`src/rtl/hs_fifo_with_param.sv`:
```
// hs_fifo_with_param: valid/ready handshaked first-word-fall-through FIFO.
// Buffers a DATA_WIDTH-wide stream ahead of the multi-config passthrough
// wrapper. Occupancy is tracked in a registered count, so both handshake
// flags are pure functions of state. There is no combinational path from
// dataIn_vld to dataIn_rd, or from dataOut_rd to dataOut_vld.
module hs_fifo_with_param #(
   parameter int DATA_WIDTH = 2,
   parameter int DEPTH      = 4
) (
   input  logic                           clk,
   input  logic                           rst,
   input  logic [DATA_WIDTH-1:0]          dataIn_data,
   input  logic                           dataIn_vld,
   output logic                           dataIn_rd,
   output logic [DATA_WIDTH-1:0]          dataOut_data,
   output logic                           dataOut_vld,
   input  logic                           dataOut_rd,
   output logic [$clog2(DEPTH+1)-1:0]     size
);

   localparam int CNT_W = $clog2(DEPTH + 1);
   localparam int PTR_W = (DEPTH > 1) ? $clog2(DEPTH) : 1;

   localparam logic [CNT_W-1:0] FULL_CNT = CNT_W'(DEPTH);
   localparam logic [PTR_W-1:0] LAST_PTR = PTR_W'(DEPTH - 1);

   if (DEPTH < 2 || DEPTH > 256) begin : g_bad_depth
      $error("%m unsupported DEPTH");
   end

   logic [DATA_WIDTH-1:0] mem [DEPTH];
   logic [PTR_W-1:0]      wr_ptr;
   logic [PTR_W-1:0]      rd_ptr;
   logic [CNT_W-1:0]      count;
   logic                  push;
   logic                  pop;

   // Pointers wrap with an explicit compare, so non-power-of-two depths work.
   function automatic logic [PTR_W-1:0] next_ptr(input logic [PTR_W-1:0] p);
      return (p == LAST_PTR) ? '0 : p + 1'b1;
   endfunction

   // Handshake flags come from the registered count only. While reset is
   // held, intake is blocked, so nothing can be pushed during reset.
   always_comb begin
      dataIn_rd    = (count != FULL_CNT) & ~rst;
      dataOut_vld  = (count != '0);
      dataOut_data = mem[rd_ptr];
      size         = count;
      push         = dataIn_vld & dataIn_rd;
      pop          = dataOut_vld & dataOut_rd;
   end

   // Storage array: written at the tail on push, cleared by reset.
   always_ff @(posedge clk or posedge rst) begin
      if (rst) begin
         for (int i = 0; i < DEPTH; i++) begin
            mem[i] <= '0;
         end
      end else if (push) begin
         mem[wr_ptr] <= dataIn_data;
      end
   end

   // Pointer and occupancy bookkeeping. A push and a pop on the same edge
   // advance both pointers and leave the count unchanged.
   always_ff @(posedge clk or posedge rst) begin
      if (rst) begin
         wr_ptr <= '0;
         rd_ptr <= '0;
         count  <= '0;
      end else begin
         if (push) wr_ptr <= next_ptr(wr_ptr);
         if (pop)  rd_ptr <= next_ptr(rd_ptr);
         case ({push, pop})
            2'b10:   count <= count + 1'b1;
            2'b01:   count <= count - 1'b1;
            default: count <= count;
         endcase
      end
   end

endmodule

```
`config.mk`:
```
export PLATFORM = asap7
export DESIGN_NAME = hs_fifo_with_param
export DESIGN_NICKNAME = d
export VERILOG_FILES = /design/src/rtl/hs_fifo_with_param.sv
export SDC_FILE = /design/constraint.sdc
export NUM_CORES = 1
export LEC_CHECK = 0
export BUFFER_PORTS_ARGS = -buffer_cell BUFx2_ASAP7_75t_R
export CAP_MARGIN = 20
export CORE_MARGIN = 0.75
export CORE_UTILIZATION = 50
export CORNER = TC
export CTS_CLUSTER_SIZE = 40
export DETAILED_ROUTE_END_ITERATION = 8
export PLACE_DENSITY = 0.8
export SKIP_CTS_REPAIR_TIMING = 1
export SYNTH_ARGS = -nofsm -noshare
export SYNTH_HDL_FRONTEND = slang
export SYNTH_SLANG_ARGS = --single-unit
```
`constraint.sdc`:
```
# times in ps, capacitances in fF
create_clock -name clk -period 414 [get_ports clk]
set_input_delay 20.7 -clock clk [delete_from_list [all_inputs] [get_ports clk]]
set_output_delay 20.7 -clock clk [all_outputs]
set_load 10 [all_outputs]
```
==> results of run 1 <==
[report_power, final]
part	internal, mW	switching [mW]
Combinational	0.0608	0.0874
Clock	0.00983	0.0137
Sequential	0.0750	0.0294
[per-layer routing]
metal  vias to the layer above  wire [um]  global-route usage  share of wire
M3                          52         98              0.1201           0.49
M7                           -          0                   0              0
M2                         491         74              0.1409           0.37
M4                          12         17             0.01877          0.085
M1                         347          -                   -              -
M6                           0          0                   0              0
M5                           0          9             0.03791          0.045
[logic make-up after synthesis]
group / count (synthesis) / share of synthesized area
AND/OR/NAND/NOR: 28 / 0.2007
AO/OA/AOI/OAI: 25 / 0.1973
buffers and inverters: 20 / 0.1020
flip-flops: 15 / 0.4324
XOR/XNOR: 5 / 0.06430
other: 1 / 0.003326
[worst max-delay path, stage by stage, from the launching register on]
cell         delay (ps)
DFFASRHQNx1          95
NAND2x1              26
OA211x2              30
AO21x1               16
BUFx2                37
[synthesized netlist by cell type, types with 2 or more instances]
cell type / instances / share of area
OA211x2: 4 / 0.035
AOI21x1: 5 / 0.044
OR4x1: 2 / 0.016
OR2x2: 3 / 0.020
NAND2x1: 8 / 0.053
DFFASRHQNx1: 15 / 0.43
XNOR2x2: 2 / 0.024
AND4x1: 4 / 0.031
OR3x1: 2 / 0.013
AO21x1: 8 / 0.053
BUFx6f: 3 / 0.033
AND3x1: 2 / 0.013
OA21x2: 6 / 0.047
XNOR2x1: 3 / 0.040
INVx1: 13 / 0.043
NOR2x1: 4 / 0.027
[worst paths after layout]
kind | from | to | slack (ps) | depth (start not counted)
worst max-delay path | rd_ptr[0] | dataOut_data[0] | 144 | 4
worst min-delay path | rst | size[0] | 4 | 3
worst max register to register | size[0] | mem[0] | 188 | 4
worst min register to register | mem[2] | mem[2] | 58 | 1
max in group asynchronous | rst | rd_ptr[0] | 387 | 3
min in group clk | dataOut_rd | rd_ptr[0] | 12 | 3
[flip-flops by register name, indices dropped and copies added, names as in the netlist]
signal and flops:
mem 8, rd_ptr 2, wr_ptr 2, size 3
[cell type report]
type | instances | area, um^2
Clock buffer | 4 | 0.2916
Multi-Input combinational cell | 58 | 6.080
Tie cell | 15 | 0.6561
Timing Repair Buffer | 15 | 1.094
Tap cell | 36 | 1.050
Sequential cell | 15 | 5.686
Fill cell | 144 | 9.069
Inverter | 15 | 0.7436
[stage by stage]
stage | util | hold WS, ps | cell area [um^2]
floorplan | - | 6.850 | 13.76
global placement | 0.6117 | 38.82 | 15.09
detailed placement | 0.6117 | 39.86 | 15.09
CTS | 0.6235 | -12.40 | 15.38
global route | 0.6324 | 3.801 | 15.60
finish | 0.6324 | 4.164 | 15.60
==> reports/qor.yml, run 1 <==
layout:
  final-instance-count-excl-fill: 158
  final_cell_mix: "BUFx2 (19), DFFASRHQNx1 (15), TIEHIx1 (15), INVx1 (13)"
  layout_commonest_cell: "BUFx2"
  area_growth_pct: 18.63
  drive_gt1_frac: 0.3197
  nets: 129
  diodes: 0
worst_setup_path:
  cp.required_ps: 393
  critPathMaxFanout: 9
  start_kind: "register"
  worstSetupPathType: "reg -> out"
  endpoint_kind: "primary output"
  cp.arrival_ps: 249
place:
  dp_cells: 151
  place_hpwl_um: 156.9
  dp_slack_ps: 194.2
  place.gp.congestion: 0.4790
  io_buffer_count: 12
cts:
  clock_latency_ps: 44
  cts_sinks: 15
  cts_root_buf: "BUFx2"
  cts_inserted_buffers: 3
  path_clk_slew_ps: 27
  htree_levels: 1
  cts_tree: "built"
  clock_path_buffers: 2
drt:
  drt-vias-per-instance: 5.709
  ant_nets: 0
  drt_first_pass_iters: 2
  drt_wl_total_um: 200
  drc_errors: 0
  wire_per_inst_um: 1.266
  vias: 902
  drt_first_iter_violations: 10
floorplanning:
  core_area_um2: 24.67
  num_io_pins: 13
  die_h_um: 6.628
  die-width_um: 6.628
  initial_core_util: 0.5331
  rows: 18
  die_area_um2: 43.93
power_and_ir_drop:
  p_total_mw: 0.2762
  cellLeakagePower_nw: 9.610
  powerDensity_mw_per_mm2: 17700
  ir_drop_mv: 6.406
outcome:
  status: "completed"
logic_synthesis:
  synth_cell_types: 26
  syn_inst: 94
  synthArstFlopShare: 1.000
  yosysWarnings: 1
  syn_avg_cell_area_um2: 0.1399
  synth-seq-cells: 15
  syn_area_um2: 13.15
  seq_area_frac_synth: 0.4324
  synth_ff_type: "DFFASRHQNx1"
grt:
  overflow: 0
  track_usage: 0.06396
  grt_pass1_wl_um: 341
  grt_pass1_vias: 829
  grt_max_degree: 19
timing:
  fin_setup_tns_ps: 0
  worstMarginPinSlew_ps: 84.64
  min_period_over_period: 0.6526
  setup_viol: 0
  clock.fmax_mhz: 3702
  rsz0062_at_grt: "false"
  hold_viol_final: 0
  clock_skew_ps: 2.873
  setup_ws_ps: 143.8
  drv_slew: 0
  post-route-min-period_ps: 270.2
  slew_headroom: 0.7355
run:
  cap_violations: 0
hold_path:
  hold_path_class: "in -> async"
No activity file was read; power rests on OpenSTA's default activity.
==> run 2: changes to the inputs <==
==> constraint.sdc (replaced) <==
# times in ps, capacitances in fF
create_clock -name clk -period 250 [get_ports clk]
set_input_delay 12.5 -clock clk [delete_from_list [all_inputs] [get_ports clk]]
set_output_delay 12.5 -clock clk [all_outputs]
set_load 10 [all_outputs]
==> run 2 against run 1 <==
  * Non-clock buffer count is 7 higher
  * Sequential power up 49%
  * Largest power group unchanged
  * Via count is 1.1% lower
  * Sequential share of layout area is 1.8 points lower
  * Count of clock-buffer cells in the layout stayed put
  * Cell area increased by 5.3%
  * Die area unchanged
  * Critical endpoint unchanged
==> reports/qor.yml, run 2 (synthesis gave the netlist of run 1 again) <==
place:
  io_buffer_count: 12  # unchanged
  place.gp.congestion: 0.4825  # +0.73%
  dp_slack_ps: 31.29  # -163.0 ps
  place_hpwl_um: 158.9  # +1.3%
layout:
  layout_commonest_cell: "BUFx2"
  nets: 136  # +5.4%
  top_register: "mem"
  drive_gt1_frac: 0.3566  # +0.03692
  fin_util: 0.6661  # +0.03369
  largest_reg_flops: 8  # unchanged
  regArea_um2: 5.686  # unchanged
  final_cell_mix: "BUFx2 (16), DFFASRHQNx1 (15), TIEHIx1 (15), INVx1 (13)"
  multiInputGateArea_um2: 6.080  # unchanged
  diodes: 0  # unchanged
  area_growth_pct: 24.95
  fillers: 150  # +4.2%
worst_setup_path:
  cp.arrival_ps: 228  # -22 ps
  endpoint_kind: "primary output"
  reg2reg_from: "size[1]"
  critPathMaxFanout: 9  # unchanged
  critPathLaunch: "rd_ptr[0]"
  rrSetupSlack_ps: 36  # -153 ps
  regToRegEndpoint: "mem[0]"
  start_kind: "register"
  worstSetupPathType: "reg -> out"
  cp.required_ps: 238  # -156 ps
  crit_end: "dataOut_data[0]"
  r2r.worst_path.cells: 4  # unchanged
run:
  cap_violations: 0  # unchanged
cts:
  cts_sinks: 15  # unchanged
  cts_tree: "built"
  cts_root_buf: "BUFx2"
  cts_inserted_buffers: 3  # unchanged
  clock_latency_ps: 43  # about the same
  path_clk_slew_ps: 27  # about the same
  htree_levels: 1  # unchanged
  clock_path_buffers: 2  # unchanged
drt:
  ant_nets: 0  # unchanged
  drc_errors: 0  # unchanged
  wire_per_inst_um: 1.170  # -7.6%
  drt_wl_total_um: 193  # -3.5%
  drt_first_iter_violations: 1  # -9
  drt_first_pass_iters: 2  # unchanged
  drt-vias-per-instance: 5.406  # -5.3%
  vias: 892  # -1.1%
timing:
  setup_viol: 0  # unchanged
  rsz0062_at_grt: "false"
  worstMarginPinSlew_ps: 63.85  # -20.79 ps
  hold_viol_final: 0  # unchanged
  clock.fmax_mhz: 4163
  clock_skew_ps: 3.289  # +0.4156 ps
  slew_headroom: 0.8005  # +0.06498
  post-route-min-period_ps: 240.2
  min_period_over_period: 0.9608
  drv_slew: 0  # unchanged
  setup_ws_ps: 9.810  # -134.0 ps
floorplanning:
  initial_core_util: 0.5331  # unchanged
  rows: 18  # unchanged
  die-width_um: 6.628  # unchanged
  core_area_um2: 24.67  # unchanged
  die_area_um2: 43.93  # unchanged
  die_h_um: 6.628  # unchanged
  num_io_pins: 13  # unchanged
power_and_ir_drop:
  p_total_mw: 0.4980  # +80%
  cellLeakagePower_nw: 10.75  # +12%
  powerDensity_mw_per_mm2: 30310  # +71%
  ir_drop_mv: 10.82  # +69%
grt:
  grt_pass1_wl_um: 345  # +1.2%
  grt_max_degree: 19  # unchanged
  grt_pass1_vias: 849  # +2.4%
  overflow: 0  # unchanged
  track_usage: 0.06413  # +0.0001738
outcome:
  status: "completed"
hold_path:
  holdCritStartpoint: "dataOut_rd"
  hold_path_class: "in -> reg"
==> run 2: report_power, final <==
| part | switching [mW] | internal, mW | leakage, nW |
|---|---|---|---|
| logic | 0.166 | 0.125 | 7.50 |
| clock network | 0.0228 | 0.0290 | 0.512 |
| registers | 0.0312 | 0.124 | 2.73 |
==> run 2: stage by stage <==
step	area, um^2	TNS [ps]	hold slack (ps)	instances
final	16.43	0	4.106	165
after global routing	16.43	0	2.735	165
after CTS	15.69	-27.05	-21.88	157
after detailed placement	15.27	0	30.87	153
after global placement	15.27	0	30.34	153
after floorplan	13.76	0	-1.350	108
==> run 2: area by class of cell <==
| cell class | count | area share |
|---|---|---|
| Tap cell | 36 | 0.06389 |
| Clock buffer | 4 | 0.02573 |
| Timing Repair Buffer | 22 | 0.1091 |
| Sequential cell | 15 | 0.3461 |
| Multi-Input combinational cell | 58 | 0.3700 |
| Tie cell | 15 | 0.03993 |
| Inverter | 15 | 0.04525 |
==> run 2: worst max-delay path: stages, from the launching register on <==
cell and delay [ps]:
DFFASRHQNx1 62, BUFx6f 25, NAND2x1 9, OA211x2 35
AO21x1 23, BUFx3 29
==> run 2: worst min path at each step <==
stage	end	slack (ps)	cells past startpoint
2_1_floorplan	mem[0]	-1	1
3_3_place_gp	wr_ptr[0]	30	2
3_5_place_dp	wr_ptr[0]	31	2
4_1_cts	wr_ptr[0]	-22	2
5_1_grt	rd_ptr[0]	3	3
6_report	rd_ptr[0]	4	3
==> run 2: metal layers <==
metal,wire [um],global-route usage,vias to the layer above
M2,70,0.1363,475
M3,99,0.1292,45
M6,0,0,0
M1,-,-,361
M5,7,0.03176,0
M4,16,0.01877,11
M7,0,0,-
==> run 3: changes to the inputs <==
--- a/config.mk
+++ b/config.mk
@@ -12,6 +12,7 @@
 export CORNER = TC
 export CTS_CLUSTER_SIZE = 40
 export DETAILED_ROUTE_END_ITERATION = 8
+export MAX_ROUTING_LAYER = M5
 export PLACE_DENSITY = 0.8
 export SKIP_CTS_REPAIR_TIMING = 1
 export SYNTH_ARGS = -nofsm -noshare
==> run 3 against run 2 <==
  * Setup slack worse by 0.66 ps
  * Die area unchanged
  * Power fell by 0.53%
  * Combinational power is 1% lower
  * Global-route usage grew 1.9 points
  * Register-to-register slack is essentially flat
  * First-iteration DRC count rose to 10 times the previous value
  * Non-clock buffer count decreased by 1
  * Largest power group unchanged
  * Highest routed layer unchanged
==> reports/qor.yml, run 3 (synthesis gave the netlist of run 1 again) <==
worst_setup_path:
  endpoint_kind: "primary output"
  critPathMaxFanout: 5  # -4
  start_kind: "register"
  worstSetupPathType: "reg -> out"
  cp.arrival_ps: 228  # about the same
  cp.required_ps: 238  # about the same
layout:
  layout_commonest_cell: "BUFx2"
  final_cell_mix: "BUFx2 (17), DFFASRHQNx1 (15), TIEHIx1 (15), INVx1 (13)"
  diodes: 0  # unchanged
  nets: 135  # -0.74%
  fillers: 149  # -0.67%
  top_register: "mem"
  area_growth_pct: 24.17
  largest_reg_flops: 8  # unchanged
  drive_gt1_frac: 0.3516  # -0.005027
  stdcell_area_um2: 16.33  # -0.62%
grt:
  grt_pass1_vias: 819  # -3.5%
  track_usage: 0.08324  # +0.01911
  grt_pass1_wl_um: 341  # -1.2%
  grt_max_degree: 19  # unchanged
  overflow: 0  # unchanged
timing:
  clock.fmax_mhz: 4152  # -0.27%
  clock_skew_ps: 3.418  # +0.1293 ps
  setup_ws_ps: 9.153  # -0.6575 ps
  post-route-min-period_ps: 240.8  # +0.6575 ps
  drv_slew: 0  # unchanged
  min_period_over_period: 0.9634  # +0.002630
  worstMarginPinSlew_ps: 64.47  # +0.6224 ps
  slew_headroom: 0.7985  # -0.001945
  setup_viol: 0  # unchanged
  hold_viol_final: 0  # unchanged
drt:
  drt_first_iter_violations: 10  # +9
  drt_first_pass_iters: 2  # unchanged
  drt_wl_total_um: 205  # +6.2%
  wire_per_inst_um: 1.250  # +6.9%
  ant_nets: 0  # unchanged
  drc_errors: 0  # unchanged
  drt-vias-per-instance: 5.665  # +4.8%
  vias: 929  # +4.1%
outcome:
  status: "completed"
place:
  placed_area_um2: 15.27  # unchanged
  place_hpwl_um: 159.6  # +0.44%
  dp_slack_ps: 30.32  # -0.9665 ps
  io_buffer_count: 12  # unchanged
  place.gp.congestion: 0.4999  # +3.6%
cts:
  cts_sinks: 15  # unchanged
  htree_levels: 1  # unchanged
  cts_root_buf: "BUFx2"
  clock_latency_ps: 43  # about the same
  clock_path_buffers: 2  # unchanged
  cts_tree: "built"
  path_clk_slew_ps: 27  # about the same
  cts_inserted_buffers: 3  # unchanged
power_and_ir_drop:
  ir_drop_mv: 10.92  # +1.0%
  p_total_mw: 0.4954  # -0.53%
  internal_power_mw: 0.2746  # -1.2%
  sw_frac_of_total: 0.4458  # +0.003501
  p_sw_mw: 0.2208  # +0.26%
  cellLeakagePower_nw: 10.61  # -1.3%
  combPwrFrac: 0.579  # -0.005
  power_frac_seq: 0.316  # +0.004
  clock_power_share: 0.105  # about the same
  powerDensity_mw_per_mm2: 30340  # about the same
floorplanning:
  die-width_um: 6.628  # unchanged
  core_area_um2: 24.67  # unchanged
  rows: 18  # unchanged
  num_io_pins: 13  # unchanged
  initial_core_util: 0.5331  # unchanged
  die_area_um2: 43.93  # unchanged
  die_h_um: 6.628  # unchanged
run:
  cap_violations: 0  # unchanged
hold_path:
  hold_path_class: "in -> reg"
[run 3: final cells by class]
class                   instances  area (um^2)  share of cell area
multi-input cells              58        6.080              0.3723
tie cells                      15       0.6561             0.04018
inverters                      15       0.7436             0.04554
flip-flops and latches         15        5.686              0.3482
clock buffers                   4       0.4228             0.02589
well taps                      36        1.050             0.06429
repair buffers                 21        1.691              0.1036
[run 3: critical path: stages (launching register included)]
cell and delay, ps:
DFFASRHQNx1 82, NAND2x2 27, NOR2x1 22, NOR2x1 14, BUFx2 39
[run 3: path summary, 6_finish.rpt]
check,slack (ps),start,cells after the start,to
max in group asynchronous,214,rst,4,mem[7]
max reg2reg,36,size[1],4,mem[0]
max,9,size[1],4,dataIn_rd
min reg2reg,60,mem[3],1,mem[3]
min in group asynchronous,12,rst,4,wr_ptr[0]
min,4,dataOut_rd,3,rd_ptr[0]
[run 3: power groups by stage]
stage	sequential, mW	clock (mW)	combinational [mW]
after floorplan	0.158	0	0.240
after global placement	0.166	0	0.258
after detailed placement	0.168	0	0.261
after CTS	0.165	0.0523	0.262
after global routing	0.159	0.0552	0.300
final	0.157	0.0519	0.287
[run 3: metrics by stage]
step,hold WS [ps],util,TNS (ps),instances
final,4.489,0.6619,0,164
after global routing,2.470,0.6619,-0.1813,164
after CTS,-22.06,0.6359,-27.01,157
after detailed placement,30.80,0.6188,0,153
after global placement,30.37,0.6188,0,153
after floorplan,-1.350,-,0,108
[run 3: layer usage]
metal / share of wire / GRT usage / wire [um]
M2: 0.35 / 0.1317 / 72
M3: 0.53 / 0.1299 / 108
M6: 0 / - / 0
M7: 0 / - / 0
M4: 0.078 / 0.01976 / 16
M5: 0.034 / 0.03176 / 7
